This design was run with modified .lib files in place of the original ASAP7 PDK's. Gate delays, capacitances and power were changed (see the excerpt below), so these are not the results of the original ASAP7. The PDK's .lef, .gds and wire RC files are unchanged.

`config.mk`:
```
export PLATFORM = asap7
export DESIGN_NAME = updn_mod_cntr
export DESIGN_NICKNAME = d
export VERILOG_FILES = /design/src/rtl/updn_mod_cntr.sv
export SDC_FILE = /design/constraint.sdc
export NUM_CORES = 1
export LEC_CHECK = 0
export BC_NLDM_LIB_FILES = /design/modified/asap7sc7p5t_AO_RVT_FF_nldm_211120.lib /design/modified/asap7sc7p5t_INVBUF_RVT_FF_nldm_220122.lib /design/modified/asap7sc7p5t_OA_RVT_FF_nldm_211120.lib /design/modified/asap7sc7p5t_SIMPLE_RVT_FF_nldm_211120.lib /design/modified/asap7sc7p5t_SEQ_RVT_FF_nldm_220123.lib
export BUFFER_PORTS_ARGS = -buffer_cell BUFx3_ASAP7_75t_R
export CAP_MARGIN = 20
export CORE_ASPECT_RATIO = 0.7
export CORE_MARGIN = 1
export CORE_UTILIZATION = 58
export CORNER = BC
export DETAILED_ROUTE_END_ITERATION = 12
export PLACE_DENSITY = 0.83
export SETUP_SLACK_MARGIN = 50.0
export SLEW_MARGIN = 20
export SYNTH_ARGS = -nofsm -noshare
export SYNTH_HDL_FRONTEND = slang
export SYNTH_SLANG_ARGS = --single-unit
export TNS_END_PERCENT = 30
```
`constraint.sdc`:
```
# times in ps, capacitances in fF
create_clock -name clk -period 675 [get_ports clk]
set_clock_uncertainty 10 [all_clocks]
set_input_delay 202.5 -clock clk [delete_from_list [all_inputs] [get_ports clk]]
set_output_delay 202.5 -clock clk [all_outputs]
set_load 2 [all_outputs]
```
`src/rtl/updn_mod_cntr.sv`:
```
// N-bit up/down counter with programmable modulus, synchronous load, enable-gated
// prescaler, wrap/saturate boundary handling, terminal-count pulse and sticky flags.
module updn_mod_cntr #(
  parameter int N        = 8,
  parameter int PRESCALE = 1,
  parameter int SATURATE = 0
) (
  input  logic         clk,
  input  logic         rst,
  input  logic         en,
  input  logic         load,
  input  logic [N-1:0] load_val,
  input  logic         up,
  input  logic [N-1:0] mod_max,
  input  logic         clr_flags,
  output logic [N-1:0] Q,
  output logic         tc,
  output logic         ovf,
  output logic         unf
);

  localparam int PW = (PRESCALE > 1) ? $clog2(PRESCALE) : 1;
  localparam logic [PW-1:0] PMAX = PW'(PRESCALE - 1);
  localparam bit SAT = (SATURATE != 0);

  logic [N-1:0]  q_q, q_d;
  logic [PW-1:0] pcnt_q, pcnt_d;
  logic          tc_q, tc_d;
  logic          ovf_q, ovf_d;
  logic          unf_q, unf_d;
  logic          tick;
  logic          ovf_set, unf_set;

  generate
    if (PRESCALE == 1) begin : g_tick_direct
      assign tick = en;
    end else begin : g_tick_pre
      assign tick = en && (pcnt_q == PMAX);
    end
  endgenerate

  always_comb begin
    q_d     = q_q;
    pcnt_d  = pcnt_q;
    tc_d    = 1'b0;
    ovf_set = 1'b0;
    unf_set = 1'b0;
    if (load) begin
      q_d    = (load_val <= mod_max) ? load_val : mod_max;
      pcnt_d = '0;
    end else begin
      // pcnt holds its phase while en is low
      if (en) pcnt_d = tick ? '0 : pcnt_q + 1'b1;
      if (tick) begin
        if (up) begin
          // boundary check before increment: q_q+1 cannot wrap through 2^N
          if (q_q < mod_max) begin
            q_d = q_q + 1'b1;
          end else begin
            tc_d    = 1'b1;
            ovf_set = 1'b1;
            q_d     = SAT ? mod_max : '0;
          end
        end else if (q_q > mod_max) begin
          q_d = mod_max;
        end else if (q_q != '0) begin
          q_d = q_q - 1'b1;
        end else begin
          tc_d    = 1'b1;
          unf_set = 1'b1;
          q_d     = SAT ? '0 : mod_max;
        end
      end
    end
    // a coincident set beats the clear
    ovf_d = ovf_set | (ovf_q & ~clr_flags);
    unf_d = unf_set | (unf_q & ~clr_flags);
  end

  always_ff @(posedge clk or posedge rst) begin
    if (rst) begin
      q_q    <= '0;
      pcnt_q <= '0;
      tc_q   <= 1'b0;
      ovf_q  <= 1'b0;
      unf_q  <= 1'b0;
    end else begin
      q_q    <= q_d;
      pcnt_q <= pcnt_d;
      tc_q   <= tc_d;
      ovf_q  <= ovf_d;
      unf_q  <= unf_d;
    end
  end

  assign Q   = q_q;
  assign tc  = tc_q;
  assign ovf = ovf_q;
  assign unf = unf_q;

endmodule

```
`asap7_excerpts/config.mk`:
```
# From asap7/config.mk (excerpt)
# The design's config.mk overrides what is set with ?=.
export DONT_USE_CELLS          = *x1p*_ASAP7* *xp*_ASAP7*
export DONT_USE_CELLS          += SDF* ICG*
export PLACE_DENSITY ?= 0.60
export MIN_ROUTING_LAYER       ?= M2
export MIN_CLK_ROUTING_LAYER   ?= M4
export MAX_ROUTING_LAYER       ?= M7
```
`asap7_excerpts/tech.lef`:
```
# From asap7/lef/asap7_tech_1x_201209.lef (excerpt)
LAYER M2
  TYPE ROUTING ;
  DIRECTION HORIZONTAL ;
  WIDTH 0.018 ;
  PITCH 0.045 0.036 ;
END M2
LAYER M3
  TYPE ROUTING ;
  DIRECTION VERTICAL ;
  PITCH 0.036 ;
  WIDTH 0.018 ;
END M3
LAYER M4
  TYPE ROUTING ;
  DIRECTION HORIZONTAL ;
  PITCH 0.048 ;
  WIDTH 0.024 ;
END M4
LAYER M5
  TYPE ROUTING ;
  DIRECTION VERTICAL ;
  PITCH 0.048 ;
  WIDTH 0.024 ;
END M5
LAYER M6
  TYPE ROUTING ;
  DIRECTION HORIZONTAL ;
  PITCH 0.064 ;
  WIDTH 0.032 ;
END M6
LAYER M7
  TYPE ROUTING ;
  DIRECTION VERTICAL ;
  PITCH 0.064 ;
  WIDTH 0.032 ;
  TYPE ROUTING ;
  DIRECTION VERTICAL ;
END M7
# From asap7/lef/asap7sc7p5t_28_R_1x_220121a.lef (excerpt)
SITE asap7sc7p5t
  CLASS CORE ;
  SIZE 0.054 BY 0.270 ;
END asap7sc7p5t
```
`asap7_excerpts/setRC.tcl`:
```
# From asap7/setRC.tcl (excerpt)
# Resistance in kohm and capacitance in fF, per um of wire. Final timing uses extracted values instead.
set_layer_rc -layer M2 -resistance 4.62311E-02 -capacitance 1.84542E-01
set_layer_rc -layer M3 -resistance 3.63251E-02 -capacitance 1.53955E-01
set_layer_rc -layer M4 -resistance 2.03083E-02 -capacitance 1.89434E-01
set_layer_rc -layer M5 -resistance 1.93005E-02 -capacitance 1.71593E-01
set_layer_rc -layer M6 -resistance 1.18619E-02 -capacitance 1.76146E-01
set_layer_rc -layer M7 -resistance 1.25311E-02 -capacitance 1.47030E-01
set_wire_rc -signal -resistance 3.23151E-02 -capacitance 1.73323E-01
set_wire_rc -clock -resistance 5.13971E-02 -capacitance 1.44549E-01
```
`asap7_excerpts/modified/cells.lib`:
```
/* modified .lib: these are not the original PDK's values */
/* An excerpt, not the whole library; the values are the modified ones that the flow read. Cells:
   for some kinds of gate, the type with the most instances after synthesis of the first run. It
   also covers part of the worst setup path after synthesis of the first run. Delay tables are given
   for some arcs of that path, cut to the rows and columns near its slews and loads. Where several
   tables fit an arc's edges, the slowest sets its delay; tables that set no delay on this path are
   left out. The other tables are samples, cut to their first index points. Units and nominal
   conditions, the same in each file, are given once. Other cells, attributes and tables are
   omitted. */
/* /design/modified/asap7sc7p5t_AO_RVT_FF_nldm_211120.lib (modified) */
library (asap7sc7p5t_AO_RVT_FF_nldm_211120) {
  delay_model : table_lookup;
  capacitive_load_unit (1,ff);
  leakage_power_unit : "1pW";
  time_unit : "1ps";
  voltage_unit : "1V";
  nom_voltage : 0.77;
  lu_table_template (delay_template_7x7_x1) {
    variable_1 : input_net_transition;
    variable_2 : total_output_net_capacitance;
  }
  cell (AO21x1_ASAP7_75t_R) {
    area : 0.08748;
    leakage_power () {
      value : 168.951;
    }
    pin (Y) {
      direction : output;
      function : "(A1 * A2) + (B)";
    }
    pin (A1) {
      direction : input;
      capacitance : 0.77501;
    }
    pin (A2) {
      direction : input;
      capacitance : 0.792716;
    }
    pin (B) {
      direction : input;
      capacitance : 0.793079;
    }
  }
  cell (AO32x1_ASAP7_75t_R) {
    area : 0.11664;
    pin (Y) {
      direction : output;
      function : "(A1 * A2 * A3) + (B1 * B2)";
      timing () {
        related_pin : "A2";
        timing_sense : positive_unate;
        timing_type : combinational;
        when : "(A1 * A3 * B1 * !B2)";
        cell_fall (delay_template_7x7_x1) {
          index_1 ("20, 40");
          index_2 ("0.72, 1.44");
          values ( \
            "36.9617, 40.7606", \
            "43.1652, 47.0161" \
          );
        }
      }
    }
    pin (A1) {
      direction : input;
      capacitance : 0.694916;
    }
    pin (A2) {
      direction : input;
      capacitance : 0.587171;
    }
    pin (A3) {
      direction : input;
      capacitance : 0.64681;
    }
    pin (B1) {
      direction : input;
      capacitance : 0.607386;
    }
    pin (B2) {
      direction : input;
      capacitance : 0.553861;
    }
  }
}
/* /design/modified/asap7sc7p5t_INVBUF_RVT_FF_nldm_220122.lib (modified) */
library (asap7sc7p5t_INVBUF_RVT_FF_nldm_211120) {
  lu_table_template (delay_template_7x7_x1) {
    variable_1 : input_net_transition;
    variable_2 : total_output_net_capacitance;
  }
  cell (BUFx2_ASAP7_75t_R) {
    area : 0.0729;
    leakage_power () {
      value : 158.301;
    }
    pin (Y) {
      direction : output;
      function : "A";
      timing () {
        related_pin : "A";
        timing_sense : positive_unate;
        timing_type : combinational;
        cell_rise (delay_template_7x7_x1) {
          index_1 ("5, 10, 20");
          index_2 ("2.88, 5.76, 11.52");
          values ( \
            "22.1129, 28.1005, 39.4301", \
            "24.3556, 30.3468, 41.6744", \
            "28.3243, 34.3004, 45.6263" \
          );
        }
      }
    }
    pin (A) {
      direction : input;
      capacitance : 0.582812;
    }
  }
  cell (INVx1_ASAP7_75t_R) {
    area : 0.04374;
    leakage_power () {
      value : 40.1179;
    }
    pin (Y) {
      direction : output;
      function : "!A";
      timing () {
        related_pin : "A";
        timing_sense : negative_unate;
        timing_type : combinational;
        cell_rise (delay_template_7x7_x1) {
          index_1 ("5, 10");
          index_2 ("0.72, 1.44");
          values ( \
            "7.41321, 10.232", \
            "9.52282, 12.6323" \
          );
        }
      }
    }
    pin (A) {
      direction : input;
      capacitance : 0.813622;
    }
  }
}
/* /design/modified/asap7sc7p5t_OA_RVT_FF_nldm_211120.lib (modified) */
library (asap7sc7p5t_OA_RVT_FF_nldm_211120) {
  lu_table_template (delay_template_7x7_x1) {
    variable_1 : input_net_transition;
    variable_2 : total_output_net_capacitance;
  }
  power_lut_template (power_template_7x7_x1) {
    variable_1 : input_transition_time;
    variable_2 : total_output_net_capacitance;
  }
  cell (OA21x2_ASAP7_75t_R) {
    area : 0.10206;
    leakage_power () {
      value : 310.19;
    }
    pin (Y) {
      direction : output;
      function : "(A1 * B) + (A2 * B)";
      timing () {
        related_pin : "A1";
        timing_sense : positive_unate;
        timing_type : combinational;
        cell_rise (delay_template_7x7_x1) {
          index_1 ("5, 10, 20");
          index_2 ("1.44, 2.88, 5.76");
          values ( \
            "18.7783, 21.8166, 27.021", \
            "20.533, 23.572, 28.7723", \
            "23.8971, 26.9048, 32.0945" \
          );
        }
      }
      internal_power () {
        related_pin : "B";
        when : "(!A1 * A2)";
        rise_power (power_template_7x7_x1) {
          index_1 ("5, 10, 20");
          index_2 ("1.44, 2.88, 5.76");
          values ( \
            "0.276375, 0.289165, 0.303418", \
            "0.268865, 0.280806, 0.295816", \
            "0.262811, 0.271356, 0.27662" \
          );
        }
      }
    }
    pin (A1) {
      direction : input;
      capacitance : 0.630724;
    }
    pin (A2) {
      direction : input;
      capacitance : 0.66146;
    }
    pin (B) {
      direction : input;
      capacitance : 0.649047;
    }
  }
}
/* /design/modified/asap7sc7p5t_SIMPLE_RVT_FF_nldm_211120.lib (modified) */
library (asap7sc7p5t_SIMPLE_RVT_FF_nldm_250407) {
  lu_table_template (delay_template_7x7) {
    variable_1 : input_net_transition;
    variable_2 : total_output_net_capacitance;
  }
  power_lut_template (power_template_7x7) {
    variable_1 : input_transition_time;
    variable_2 : total_output_net_capacitance;
  }
  cell (AND3x1_ASAP7_75t_R) {
    area : 0.08748;
    cell_leakage_power : 80.6029;
    leakage_power () {
      value : 80.6029;
    }
    pin (Y) {
      direction : output;
      function : "(A * B * C)";
      timing () {
        related_pin : "A";
        timing_sense : positive_unate;
        timing_type : combinational;
        cell_rise (delay_template_7x7) {
          index_1 ("5, 10");
          index_2 ("0.72, 1.44, 2.88");
          values ( \
            "14.5913, 16.9628, 21.0122", \
            "15.7546, 18.1128, 22.156" \
          );
        }
      }
    }
    pin (A) {
      direction : input;
      capacitance : 0.56839;
    }
    pin (B) {
      direction : input;
      capacitance : 0.532829;
    }
    pin (C) {
      direction : input;
      capacitance : 0.561513;
    }
  }
  cell (MAJx2_ASAP7_75t_R) {
    area : 0.13122;
    cell_leakage_power : 194.603;
    leakage_power () {
      value : 194.603;
    }
    pin (Y) {
      direction : output;
      function : "(A * B) + (A * C) + (B * C)";
      timing () {
        related_pin : "A";
        timing_sense : positive_unate;
        timing_type : combinational;
        cell_rise (delay_template_7x7) {
          index_1 ("5, 10, 20");
          index_2 ("1.44, 2.88");
          values ( \
            "20.9322, 24.1708", \
            "22.7515, 25.985", \
            "26.3503, 29.5741" \
          );
        }
      }
    }
    pin (A) {
      direction : input;
      capacitance : 0.646887;
    }
    pin (B) {
      direction : input;
      capacitance : 1.22569;
    }
    pin (C) {
      direction : input;
      capacitance : 1.05552;
    }
  }
  cell (NAND2x1_ASAP7_75t_R) {
    area : 0.08748;
    cell_leakage_power : 117.567;
    leakage_power () {
      value : 117.567;
    }
    pin (Y) {
      direction : output;
      function : "(!A) + (!B)";
      timing () {
        related_pin : "A";
        timing_sense : negative_unate;
        timing_type : combinational;
        cell_rise (delay_template_7x7) {
          index_1 ("5, 10");
          index_2 ("0.72, 1.44");
          values ( \
            "8.14269, 10.2451", \
            "9.86368, 11.9786" \
          );
        }
      }
    }
    pin (A) {
      direction : input;
      capacitance : 1.41346;
    }
    pin (B) {
      direction : input;
      capacitance : 1.41552;
    }
  }
  cell (NOR2x1_ASAP7_75t_R) {
    area : 0.08748;
    cell_leakage_power : 88.5347;
    leakage_power () {
      value : 88.5347;
    }
    pin (Y) {
      direction : output;
      function : "(!A * !B)";
    }
    pin (A) {
      direction : input;
      capacitance : 1.1657;
    }
    pin (B) {
      direction : input;
      capacitance : 1.18148;
    }
  }
  cell (NOR2x2_ASAP7_75t_R) {
    area : 0.1458;
    pin (Y) {
      direction : output;
      function : "(!A * !B)";
      timing () {
        related_pin : "A";
        timing_sense : negative_unate;
        timing_type : combinational;
        cell_fall (delay_template_7x7) {
          index_1 ("5, 10");
          index_2 ("5.76, 11.52");
          values ( \
            "17.9261, 27.9022", \
            "20.2082, 30.2145" \
          );
        }
      }
    }
    pin (A) {
      direction : input;
      capacitance : 2.25589;
    }
    pin (B) {
      direction : input;
      capacitance : 2.38244;
    }
  }
  cell (OR3x1_ASAP7_75t_R) {
    area : 0.08748;
    cell_leakage_power : 136.149;
    leakage_power () {
      value : 136.149;
    }
    pin (Y) {
      direction : output;
      function : "(A) + (B) + (C)";
    }
    pin (A) {
      direction : input;
      capacitance : 0.588326;
    }
    pin (B) {
      direction : input;
      capacitance : 0.551868;
    }
    pin (C) {
      direction : input;
      capacitance : 0.581641;
    }
  }
  cell (OR4x1_ASAP7_75t_R) {
    area : 0.10206;
    pin (Y) {
      direction : output;
      function : "(A) + (B) + (C) + (D)";
      timing () {
        related_pin : "B";
        timing_sense : positive_unate;
        timing_type : combinational;
        cell_fall (delay_template_7x7) {
          index_1 ("10, 20");
          index_2 ("1.44, 2.88, 5.76");
          values ( \
            "30.593, 35.8112, 44.6024", \
            "32.9609, 38.1814, 46.9815" \
          );
        }
      }
    }
    pin (A) {
      direction : input;
      capacitance : 0.591237;
    }
    pin (B) {
      direction : input;
      capacitance : 0.552281;
    }
    pin (C) {
      direction : input;
      capacitance : 0.551101;
    }
    pin (D) {
      direction : input;
      capacitance : 0.567399;
    }
  }
  cell (TIEHIx1_ASAP7_75t_R) {
    area : 0.04374;
    cell_leakage_power : 1.53078;
    leakage_power () {
      value : 1.53078;
    }
    pin (H) {
      direction : output;
      function : "1";
    }
  }
  cell (XNOR2x2_ASAP7_75t_R) {
    area : 0.16038;
    cell_leakage_power : 385.913;
    leakage_power () {
      value : 385.913;
    }
    pin (Y) {
      direction : output;
      function : "(A * B) + (!A * !B)";
      timing () {
        related_pin : "B";
        timing_sense : negative_unate;
        timing_type : combinational;
        when : "!A";
        cell_fall (delay_template_7x7) {
          index_1 ("20, 40");
          index_2 ("1.44, 2.88");
          values ( \
            "36.8016, 40.2475", \
            "40.3167, 43.7309" \
          );
        }
      }
      internal_power () {
        related_pin : "B";
        rise_power (power_template_7x7) {
          index_1 ("5, 10, 20");
          index_2 ("1.44, 2.88");
          values ( \
            "1.8322, 1.86112", \
            "1.8147, 1.84188", \
            "1.80409, 1.83182" \
          );
        }
      }
    }
    pin (A) {
      direction : input;
      capacitance : 1.36362;
    }
    pin (B) {
      direction : input;
      capacitance : 1.27807;
    }
  }
}
/* /design/modified/asap7sc7p5t_SEQ_RVT_FF_nldm_220123.lib (modified) */
library (asap7sc7p5t_SEQ_RVT_FF_nldm_220123) {
  lu_table_template (delay_template_7x7) {
    variable_1 : input_net_transition;
    variable_2 : total_output_net_capacitance;
  }
  power_lut_template (passive_power_template_7x1) {
    variable_1 : input_transition_time;
  }
  cell (DFFASRHQNx1_ASAP7_75t_R) {
    area : 0.37908;
    leakage_power () {
      value : 350.835;
    }
    pin (QN) {
      direction : output;
      function : "IQN";
      timing () {
        related_pin : "CLK";
        timing_sense : non_unate;
        timing_type : rising_edge;
        cell_rise (delay_template_7x7) {
          index_1 ("5, 10");
          index_2 ("0.72, 1.44");
          values ( \
            "45.0716, 49.3805", \
            "46.92, 51.2412" \
          );
        }
      }
    }
    pin (CLK) {
      direction : input;
      capacitance : 0.513215;
      internal_power () {
        when : "(!D * !RESETN * !SETN * !QN)";
        rise_power (passive_power_template_7x1) {
          index_1 ("5, 10, 20");
          values ( \
            "0.2676, 0.263728, 0.259978" \
          );
        }
      }
    }
    pin (D) {
      direction : input;
      capacitance : 0.635898;
    }
    pin (RESETN) {
      direction : input;
      capacitance : 0.818967;
    }
    pin (SETN) {
      direction : input;
      capacitance : 1.18775;
    }
    ff (IQN,IQNN) {
      clear : "!SETN";
      clocked_on : "CLK";
      next_state : "!D";
      preset : "!RESETN";
    }
  }
}
```
(results with the modified .lib)
== The excerpt's cells in the synthesized netlist of the first run ==
{| class="wikitable"
|+ Instances and area
! cell !! count !! area of all instances (sq um)
|-
| INVx1 || 32 || 1.400
|-
| XNOR2x2 || 15 || 2.406
|-
| OA21x2 || 14 || 1.429
|-
| AND3x1 || 12 || 1.050
|-
| NOR2x1 || 12 || 1.050
|-
| DFFASRHQNx1 || 11 || 4.170
|-
| AO21x1 || 11 || 0.962
|-
| OR3x1 || 8 || 0.700
|-
| BUFx2 || 8 || 0.583
|-
| NAND2x1 || 6 || 0.525
|-
| AO32x1 || 5 || 0.583
|-
| MAJx2 || 2 || 0.262
|-
| OR4x1 || 2 || 0.204
|-
| NOR2x2 || 1 || 0.146
|-
| TIEHIx1 || 1 || 0.044
|-
| other types (24) || 65 || 8.223
|-
| total || 205 || 23.736
|}

== Slew, load and delay along the worst setup path after synthesis of the first run ==
Ideal clock, no wire load.

* Path type: input-to-reg
* Input arrival: 202.5 ps

{| class="wikitable"
|+ Arcs
! cell !! arc !! edge in and out !! input slew (ps) !! fanout !! load capacitance (fF) !! cell delay (ps)
|-
| BUFx2 || A->Y || rise->rise || 0.0 || 6 || 5.72 || 25.8
|-
| XNOR2x2 || B->Y || rise->fall || 29.0 || 2 || 1.02 || 37.4
|-
| OR4x1 || B->Y || fall->fall || 10.4 || 1 || 1.55 || 31.1
|-
| AOI21x1 || A1->Y || fall->rise || 15.8 || 4 || 3.50 || 26.2
|-
| OR2x6 || A->Y || rise->rise || 44.4 || 2 || 2.74 || 27.0
|-
| NOR2x2 || A->Y || rise->fall || 9.4 || 9 || 6.90 || 21.9
|-
| AO32x1 || A2->Y || fall->fall || 33.2 || 1 || 0.76 || 41.3
|-
| AO222x2 || B1->Y || fall->fall || 14.0 || 1 || 0.63 || 46.3
|}

* Arrival time: 459.5 ps
* Required time: 656.2 ps
* Path slack: 196.8 ps

(results with the modified .lib)
==> results of run 1 <==
[per-layer routing]
| metal | vias up | global-route usage | wire [µm] |
|---|---|---|---|
| M6 | 0 | 0 | 0 |
| M4 | 22 | 0.0268 | 60 |
| M1 | 752 | - | - |
| M3 | 149 | 0.170 | 214 |
| M2 | 1017 | 0.212 | 184 |
| M5 | 0 | 0.0193 | 16 |
| M7 | - | 0 | 0 |
[layout by cell type (no fill, tap or decap)]
cell / synthesis / final
AND2x2: 11 / 11
AND3x1: 12 / 12
AND4x1: 2 / 2
AND5x1: 1 / 1
AO21x1: 11 / 11
AO222x2: 1 / 1
AO22x1: 3 / 3
AO32x1: 5 / 5
AOI211x1: 1 / 1
AOI21x1: 4 / 4
AOI22x1: 1 / 1
BUFx2: 8 / 4
BUFx3: 2 / 32
DFFASRHQNx1: 11 / 11
INVx1: 32 / 32
MAJx2: 2 / 2
NAND2x1: 6 / 6
NAND3x1: 2 / 2
NOR2x1: 12 / 12
NOR2x2: 1 / 1
OA211x2: 3 / 3
OA21x2: 14 / 14
OA222x2: 1 / 1
OA22x2: 2 / 2
OA31x2: 2 / 2
OA33x2: 6 / 6
OAI21x1: 2 / 2
OAI22x1: 1 / 1
OR2x2: 6 / 6
OR2x6: 1 / 1
OR3x1: 8 / 8
OR4x1: 2 / 2
OR5x1: 2 / 2
TIEHIx1: 1 / 11
XNOR2x1: 3 / 3
XNOR2x2: 15 / 15
XOR2x2: 1 / 1
[through the flow]
| step | total power [W] | hold WS (ps) | worst slack [ps] | utilization | instances |
|---|---|---|---|---|---|
| 2_1_floorplan | 0.000130 | 61.1 | 197 | - | 215 |
| 3_3_place_gp | 0.000141 | 58.0 | 185 | 0.675 | 268 |
| 3_5_place_dp | 0.000142 | 59.0 | 178 | 0.675 | 268 |
| 4_1_cts | 0.000159 | 59.0 | 226 | 0.682 | 272 |
| 5_1_grt | 0.000164 | 63.7 | 220 | 0.682 | 272 |
| 6_report | 0.000159 | 59.0 | 224 | 0.682 | 272 |
[worst max-delay path, delay by kind of cell]
family | cells | cell delay, ps
AND/OR/NAND/NOR | 3 | 99
XOR/XNOR | 1 | 26
AO/OA/AOI/OAI | 3 | 128
buffers and inverters | 1 | 23
[cells by family (layout without fill, tap and decap cells)]
group | after synthesis | in the layout | synth area share
XOR/XNOR | 19 | 19 | 0.130
flip-flops | 11 | 11 | 0.176
AND/OR/NAND/NOR | 66 | 66 | 0.262
buffers and inverters | 49 | 68 | 0.131
AO/OA/AOI/OAI | 57 | 57 | 0.288
other | 1 | 11 | 0.00184
adder cells (fa/ha/maj) | 2 | 2 | 0.0111
[sequential cells by signal (all words and copies together), names as in the netlist]
register,cells
Q,8
ovf,1
tc,1
unf,1
[synth_stat cells, types with 2 or more instances]
| cell type | count | area (µm²) |
|---|---|---|
| AND2x2 | 11 | 0.962 |
| AND3x1 | 12 | 1.05 |
| AND4x1 | 2 | 0.204 |
| AO21x1 | 11 | 0.962 |
| AO22x1 | 3 | 0.394 |
| AO32x1 | 5 | 0.583 |
| AOI21x1 | 4 | 0.467 |
| BUFx2 | 8 | 0.583 |
| BUFx3 | 2 | 0.175 |
| BUFx4f | 2 | 0.233 |
| BUFx6f | 5 | 0.729 |
| DFFASRHQNx1 | 11 | 4.17 |
| INVx1 | 32 | 1.40 |
| MAJx2 | 2 | 0.262 |
| NAND2x1 | 6 | 0.525 |
| NAND3x1 | 2 | 0.321 |
| NOR2x1 | 12 | 1.05 |
| OA211x2 | 3 | 0.350 |
| OA21x2 | 14 | 1.43 |
| OA22x2 | 2 | 0.292 |
| OA31x2 | 2 | 0.437 |
| OA33x2 | 6 | 0.875 |
| OAI21x1 | 2 | 0.233 |
| OR2x2 | 6 | 0.525 |
| OR3x1 | 8 | 0.700 |
| OR4x1 | 2 | 0.204 |
| OR5x1 | 2 | 0.233 |
| XNOR2x1 | 3 | 0.525 |
| XNOR2x2 | 15 | 2.41 |
[power by group through the flow]
stage,combinational (W),clock [W],sequential [W]
global placement,0.000106,0,0.0000345
CTS,0.000108,0.0000176,0.0000341
global route,0.000111,0.0000184,0.0000347
floorplan,0.000106,0,0.0000237
finish,0.000108,0.0000177,0.0000341
detailed placement,0.000107,0,0.0000345
[final timing paths]
kind                                  start               end  slack (ps)  depth (start not counted)
max                              mod_max[6]  Q[6]$_DFFE_PP0P_         224                          8
min                           unf$_DFF_PP0_     unf$_DFF_PP0_          59                          2
max reg2reg                Q[5]$_DFFE_PP0P_  Q[6]$_DFFE_PP0P_         306                          7
min reg2reg                   unf$_DFF_PP0_     unf$_DFF_PP0_          59                          2
max in group asynchronous               rst  Q[6]$_DFFE_PP0P_         470                          2
min in group asynchronous               rst  Q[1]$_DFFE_PP0P_         165                          2
[cell type report]
cell class,instances,area (µm²)
Tap cell,38,1.11
Fill cell,247,12.4
Tie cell,11,0.481
Sequential cell,11,4.17
Multi-Input combinational cell,144,16.4
Clock buffer,4,0.292
Timing Repair Buffer,32,2.80
Inverter,32,1.40
==> impl_metrics.json, run 1 <==
{
  "clkPwrFrac": 0.111,
  "io_pins": 33,
  "grt_max_degree": 18,
  "gp_congestion": 0.536,
  "post_dp_cell_area_um2": 26.4,
  "drc": 0,
  "worstMarginPinSlew_ps": 102,
  "grt_pass1_wl_um": 795,
  "arrival_ps": 481,
  "first_global_vias": 1789,
  "p_int_w": 0.0000953,
  "cts_sinks": 11,
  "cts_buffer_depth": 2,
  "clkLatencyLatePin_ps": 45,
  "place_hpwl_um": 387,
  "synth.yosys.seq_area_share": 0.176,
  "synthToLayoutAreaGrowth_pct": 12.3,
  "end_kind": "register",
  "numCtsBuffers": 3,
  "htree_levels": 1,
  "power_density_mw_per_mm2": 5980,
  "ctsResizeCount": 0,
  "yosys_warnings": 1,
  "cp.required_ps": 704,
  "max_stage_delay_ps": 47,
  "drt_iter0_markers": 68,
  "finalSetupTns_ps": 0,
  "final_hold_viol_count": 0,
  "avgSynthCellArea_um2": 0.116,
  "design_area_um2": 26.7,
  "cap_violations": 0,
  "start_util": 0.608,
  "clk_pin_slew_ps": 22,
  "dieHeight_um": 7.35,
  "netlist_area_um2": 23.7,
  "synth_cells": 205,
  "leakagePower_nw": 32.0,
  "grtUsageTotal": 0.0881,
  "die_area_um2": 70.9,
  "finalSetupViolations": 0,
  "cts_tree": "done",
  "ir_worst_vdd_v": 0.00187,
  "first_pass_iters": 3,
  "slew_violations": 0,
  "finalWirelength_um": 476,
  "hp-class": "reg2reg",
  "synth-seq-cells": 11,
  "path_max_fanout": 9,
  "ys.flop_type": "DFFASRHQNx1",
  "p_seq_frac": 0.214,
  "maxSlewHeadroom": 0.681,
  "path_class": "in2reg",
  "num_rows": 19,
  "num_vias": 1940,
  "min_period_ps": 451,
  "overflow": 0,
  "coreArea_um2": 39.1,
  "ys_types": 39,
  "power_switching_w": 0.0000640,
  "ctsRootBufferMaster": "BUFx2",
  "dieWidth_um": 9.65,
  "cpMaxStageDelayCell": "AO222x2",
  "n_antenna_cell": 0,
  "startpoint_type": "input port",
  "rsz0062_at_grt": "false",
  "viasPerCell": 7.13,
  "final_net_count": 257,
  "post-cts-setup-buffers": 0,
  "numPortBuffers": 32,
  "cts_hold_buf": 0,
  "drt.antenna.violating_nets": 0,
  "async_reset_ff_frac": 1.00,
  "detail_route.wl_per_cell_um": 1.75,
  "clock.fmax_mhz": 2210,
  "power_frac_comb": 0.675,
  "cp_cell_sequence": "BUFx3 > XNOR2x1 > OR5x1 > AOI21x1 > OR2x6 > NOR2x2 > AO32x1 > AO222x2",
  "p_sw_frac": 0.402,
  "drive_gt1_frac": 0.436,
  "status": "completed",
  "fin_crit_sh": 0.669
}
No activity file was read; power rests on OpenSTA's default activity.
==> run 2, diff against run 1 <==
- CORE_UTILIZATION: 58 -> 57
- PLACE_DENSITY: 0.83 -> 0.82
- clock period: 675 -> 420 ps (I/O delays scaled with it)
(results with the modified .lib)
==> impl_metrics.json, run 2 (synthesis gave the netlist of run 1 again) <==
{
  "fin_ws_ps": 53.9,
  "io_pins": 33,
  "first_global_vias": 1831,
  "wl_m2_um": 191,
  "status": "completed",
  "grt_pass1_wl_um": 797,
  "path_max_fanout": 8,
  "final_net_count": 271,
  "first_pass_iters": 2,
  "cp-endpoint": "Q[6]$_DFFE_PP0P_",
  "fillers": 233,
  "cts_buffer_depth": 2,
  "num_vias": 2007,
  "die_area_um2": 71.8,
  "coreArea_um2": 39.3,
  "multi_input_area_um2": 16.4,
  "drive_gt1_frac": 0.468,
  "largest_reg_flops": 8,
  "cp-startpoint": "mod_max[6]",
  "cpMaxStageDelayCell": "AO222x2",
  "gp_congestion": 0.568,
  "detail_route.wl_per_cell_um": 1.77,
  "rsz0062_at_grt": "false",
  "dieWidth_um": 9.71,
  "drc": 0,
  "numCtsBuffers": 3,
  "clock.fmax_mhz": 2730,
  "clkLatencyLatePin_ps": 44,
  "cp.buffers_inverters": 1,
  "ff2ff_path_depth": 7,
  "place_hpwl_um": 404,
  "drt_iter0_markers": 12,
  "finalWirelength_um": 506,
  "arrival_ps": 394,
  "max_stage_delay_ps": 49,
  "timing.rr.end": "Q[6]$_DFFE_PP0P_",
  "power_density_mw_per_mm2": 9650,
  "hp-start": "unf$_DFF_PP0_",
  "finalSetupViolations": 0,
  "leakagePower_nw": 34.1,
  "worstMarginPinSlew_ps": 101,
  "final_hold_viol_count": 0,
  "htree_levels": 1,
  "regToRegSetupSlack_ps": 73,
  "drt.antenna.violating_nets": 0,
  "slew_violations": 0,
  "pre_cts_slack_ps": 0.652,
  "cts_tree": "done",
  "synthToLayoutAreaGrowth_pct": 17.7,
  "end_kind": "register",
  "fin_crit_sh": 0.872,
  "start_util": 0.603,
  "startpoint_type": "input port",
  "finalSetupTns_ps": 0,
  "n_antenna_cell": 0,
  "ctsRootBufferMaster": "BUFx2",
  "overflow": 0,
  "critPathTopFamily": "compound AO/OA/AOI/OAI gates",
  "clk_pin_slew_ps": 23,
  "num_rows": 19,
  "cap_violations": 0,
  "cp_cell_sequence": "BUFx3 > XNOR2x1 > OR5x1 > AOI21x1 > OR2x6 > NOR2x2 > AO32x1 > AO222x2",
  "maxSlewHeadroom": 0.684,
  "viasPerCell": 7.02,
  "wl_m4_um": 55,
  "grt_max_degree": 18,
  "min_period_ps": 366,
  "cts_hold_buf": 0,
  "cts_sinks": 11,
  "mostFrequentLayoutCells": "45 x BUFx3, 32 x INVx1, 15 x XNOR2x2",
  "hold_ws_ps": 59.1,
  "grtUsageTotal": 0.0858,
  "ir_worst_vdd_v": 0.00355,
  "reg2reg_from": "Q[7]$_DFFE_PP0P_",
  "path_class": "in2reg",
  "mostFrequentLayoutCell": "BUFx3",
  "dr_wl_m3_um": 239,
  "ctsResizeCount": 0,
  "post-route-util": 0.710,
  "crit_cells": 8,
  "dieHeight_um": 7.40,
  "cp.required_ps": 448,
  "numPortBuffers": 32,
  "hp-class": "reg2reg",
  "seqCellArea_um2": 4.17
}
==> run 2: where the power goes <==
part	switching [W]	total (W)	internal, W
Clock	0.0000132	0.0000285	0.0000153
Sequential	0.0000111	0.0000441	0.0000330
Combinational	0.0000822	0.000197	0.000115
Total	0.000107	0.000269	0.000163
==> run 2: timing repair <==
item | 4_1_cts | 5_1_grt
setup buffers | 1 | 3
endpoints found under the setup margin | 1 | 1
pin swaps | 1 | 0
==> run 2: area by class of cell <==
cell class | count | share of cell area
multi-input combinational | 144 | 0.587
sequential | 11 | 0.149
timing repair buffer | 46 | 0.146
inverter | 32 | 0.0501
tap | 38 | 0.0397
tie | 11 | 0.0172
clock buffer | 4 | 0.0104
==> run 2: worst register-to-register path, delay by kind of cell (launching register included) <==
kind | cells | stage delay, ps
compound gates | 3 | 124
xor+xnor | 1 | 37
simple gates | 3 | 90
flops | 1 | 83
==> run 2: layer usage <==
layer	track usage	part of all wire
M2	0.196	0.38
M3	0.177	0.47
M4	0.0254	0.11
M5	0.0173	0.040
M6	0	0
M7	0	0
==> run 2: metrics by stage <==
stage / total power, W / cells / area [µm²]
2_1_floorplan: 0.000210 / 215 / 24.6
3_3_place_gp: 0.000236 / 278 / 27.3
3_5_place_dp: 0.000237 / 278 / 27.3
4_1_cts: 0.000267 / 283 / 27.7
5_1_grt: 0.000277 / 286 / 27.9
6_report: 0.000269 / 286 / 27.9
==> run 2: worst min path at each step <==
stage | to | slack (ps) | cells past startpoint
global route | unf$_DFF_PP0_ | 62 | 2
detailed placement | unf$_DFF_PP0_ | 59 | 2
finish | unf$_DFF_PP0_ | 59 | 2
floorplan | Q[7]$_DFFE_PP0P_ | 61 | 2
global placement | unf$_DFF_PP0_ | 58 | 2
CTS | unf$_DFF_PP0_ | 59 | 2
==> run 3, diff against run 2 <==
- CORE_MARGIN: 1 -> unset
- clock period: 420 -> 415 ps (I/O delays scaled with it)
(results with the modified .lib)
==> impl_metrics.json, run 3 (synthesis gave the netlist of run 1 again) <==
{
  "detail_route.wl_per_cell_um": 1.71,
  "cts_buffer_depth": 2,
  "overflow": 0,
  "dieHeight_um": 7.40,
  "finalSetupViolations": 0,
  "arrival_ps": 381,
  "drt_iter0_markers": 55,
  "largest_reg_flops": 8,
  "end_kind": "register",
  "n_antenna_cell": 0,
  "final_net_count": 269,
  "drc": 0,
  "final_hold_viol_count": 0,
  "multi_input_area_um2": 16.4,
  "mostFrequentLayoutCells": "42 x BUFx3, 32 x INVx1, 15 x XNOR2x2",
  "placed_cells": 277,
  "design_area_um2": 27.8,
  "startpoint_type": "input port",
  "drive_gt1_frac": 0.463,
  "seqCellArea_um2": 4.17,
  "fillers": 236,
  "hp-class": "reg2reg",
  "io_pins": 33,
  "power_density_mw_per_mm2": 9690,
  "synthToLayoutAreaGrowth_pct": 17.2,
  "leakagePower_nw": 33.8,
  "start_util": 0.603,
  "grt_pass1_wl_um": 817,
  "post_dp_cell_area_um2": 27.3,
  "numPortBuffers": 32,
  "fin_crit_sh": 0.871,
  "mostFrequentLayoutCell": "BUFx3",
  "grt_max_degree": 18,
  "place_hpwl_um": 398,
  "ir_worst_vdd_v": 0.00346,
  "clkLatencyLatePin_ps": 46,
  "power_frac_comb": 0.712,
  "gp_congestion": 0.567,
  "htree_levels": 1,
  "num_rows": 19,
  "total_power_w": 0.000270,
  "numCtsBuffers": 3,
  "status": "completed",
  "maxSlewHeadroom": 0.693,
  "viasPerCell": 7.08,
  "first_global_vias": 1827,
  "hold_ws_ps": 58.1,
  "stdcell_count": 284,
  "p_seq_frac": 0.180,
  "num_vias": 2010,
  "drt.antenna.violating_nets": 0,
  "dieWidth_um": 9.71,
  "path_class": "in2reg",
  "coreArea_um2": 39.3,
  "power_switching_w": 0.000107,
  "cap_violations": 0,
  "clkPwrFrac": 0.107,
  "clock.fmax_mhz": 2770,
  "slew_violations": 0,
  "rsz0062_at_grt": "false",
  "ctsRootBufferMaster": "BUFx2",
  "finalWirelength_um": 485,
  "p_sw_frac": 0.396,
  "path_max_fanout": 7,
  "clk_pin_slew_ps": 21,
  "cts_hold_buf": 0,
  "pre_cts_slack_ps": -3.40,
  "cts_tree": "done",
  "die_area_um2": 71.8,
  "min_period_ps": 361,
  "grtUsageTotal": 0.0875,
  "worstMarginPinSlew_ps": 98.2,
  "first_pass_iters": 3,
  "p_int_w": 0.000163,
  "fin_ws_ps": 53.6,
  "cts_sinks": 11,
  "cp.required_ps": 434
}
run 3: per-stage QoR:
stage / TNS (ps) / utilization
2_1_floorplan: 0 / -
3_3_place_gp: 0 / 0.693
3_5_place_dp: -3.40 / 0.693
4_1_cts: 0 / 0.703
5_1_grt: 0 / 0.707
6_report: 0 / 0.707
run 3: final cells by class:
| class | count | share of cell area |
|---|---|---|
| multi-input combinational | 144 | 0.590 |
| sequential | 11 | 0.150 |
| timing repair buffer | 44 | 0.143 |
| inverter | 32 | 0.0503 |
| tap | 38 | 0.0398 |
| tie | 11 | 0.0173 |
| clock buffer | 4 | 0.0105 |
run 3: final timing paths:
kind                                  startpoint          endpoint  slack [ps]  cells past startpoint
worst min register to register     unf$_DFF_PP0_     unf$_DFF_PP0_          58                      2
worst max-delay path                  mod_max[6]  Q[2]$_DFFE_PP0P_          54                     10
min in group asynchronous                    rst  Q[7]$_DFFE_PP0P_          86                      2
max in group asynchronous                    rst  Q[2]$_DFFE_PP0P_         287                      2
worst max register to register  Q[6]$_DFFE_PP0P_  Q[6]$_DFFE_PP0P_          62                      7
worst min-delay path               unf$_DFF_PP0_     unf$_DFF_PP0_          58                      2
run 3: layer usage:
metal  wire length [µm]  track usage  vias up
M2                  190        0.209     1067
M6                    0            0        0
M7                    0            0        -
M4                   51       0.0221       27
M5                   20       0.0243        0
M1                    -            -      776
M3                  222        0.170      140
run 3: power by group through the flow:
stage / combinational, W / sequential (W) / clock, W
floorplan: 0.000174 / 0.0000385 / 0
global placement: 0.000188 / 0.0000492 / 0
detailed placement: 0.000189 / 0.0000495 / 0
CTS: 0.000190 / 0.0000487 / 0.0000291
global route: 0.000198 / 0.0000493 / 0.0000307
finish: 0.000192 / 0.0000485 / 0.0000290
run 3: what timing repair did:
item | CTS | global route
gates resized for setup | 0 | 0
setup endpoints to repair | 1 | 1
pin swaps | 0 | 4
setup buffers | 1 | 2
run 3: critical path, stage by stage:
cell	delay, ps
BUFx3	22
BUFx3	24
XNOR2x2	28
AND4x1	26
OA211x2	29
OA31x2	39
BUFx6f	28
AND2x2	15
OA21x2	18
OA33x2	23
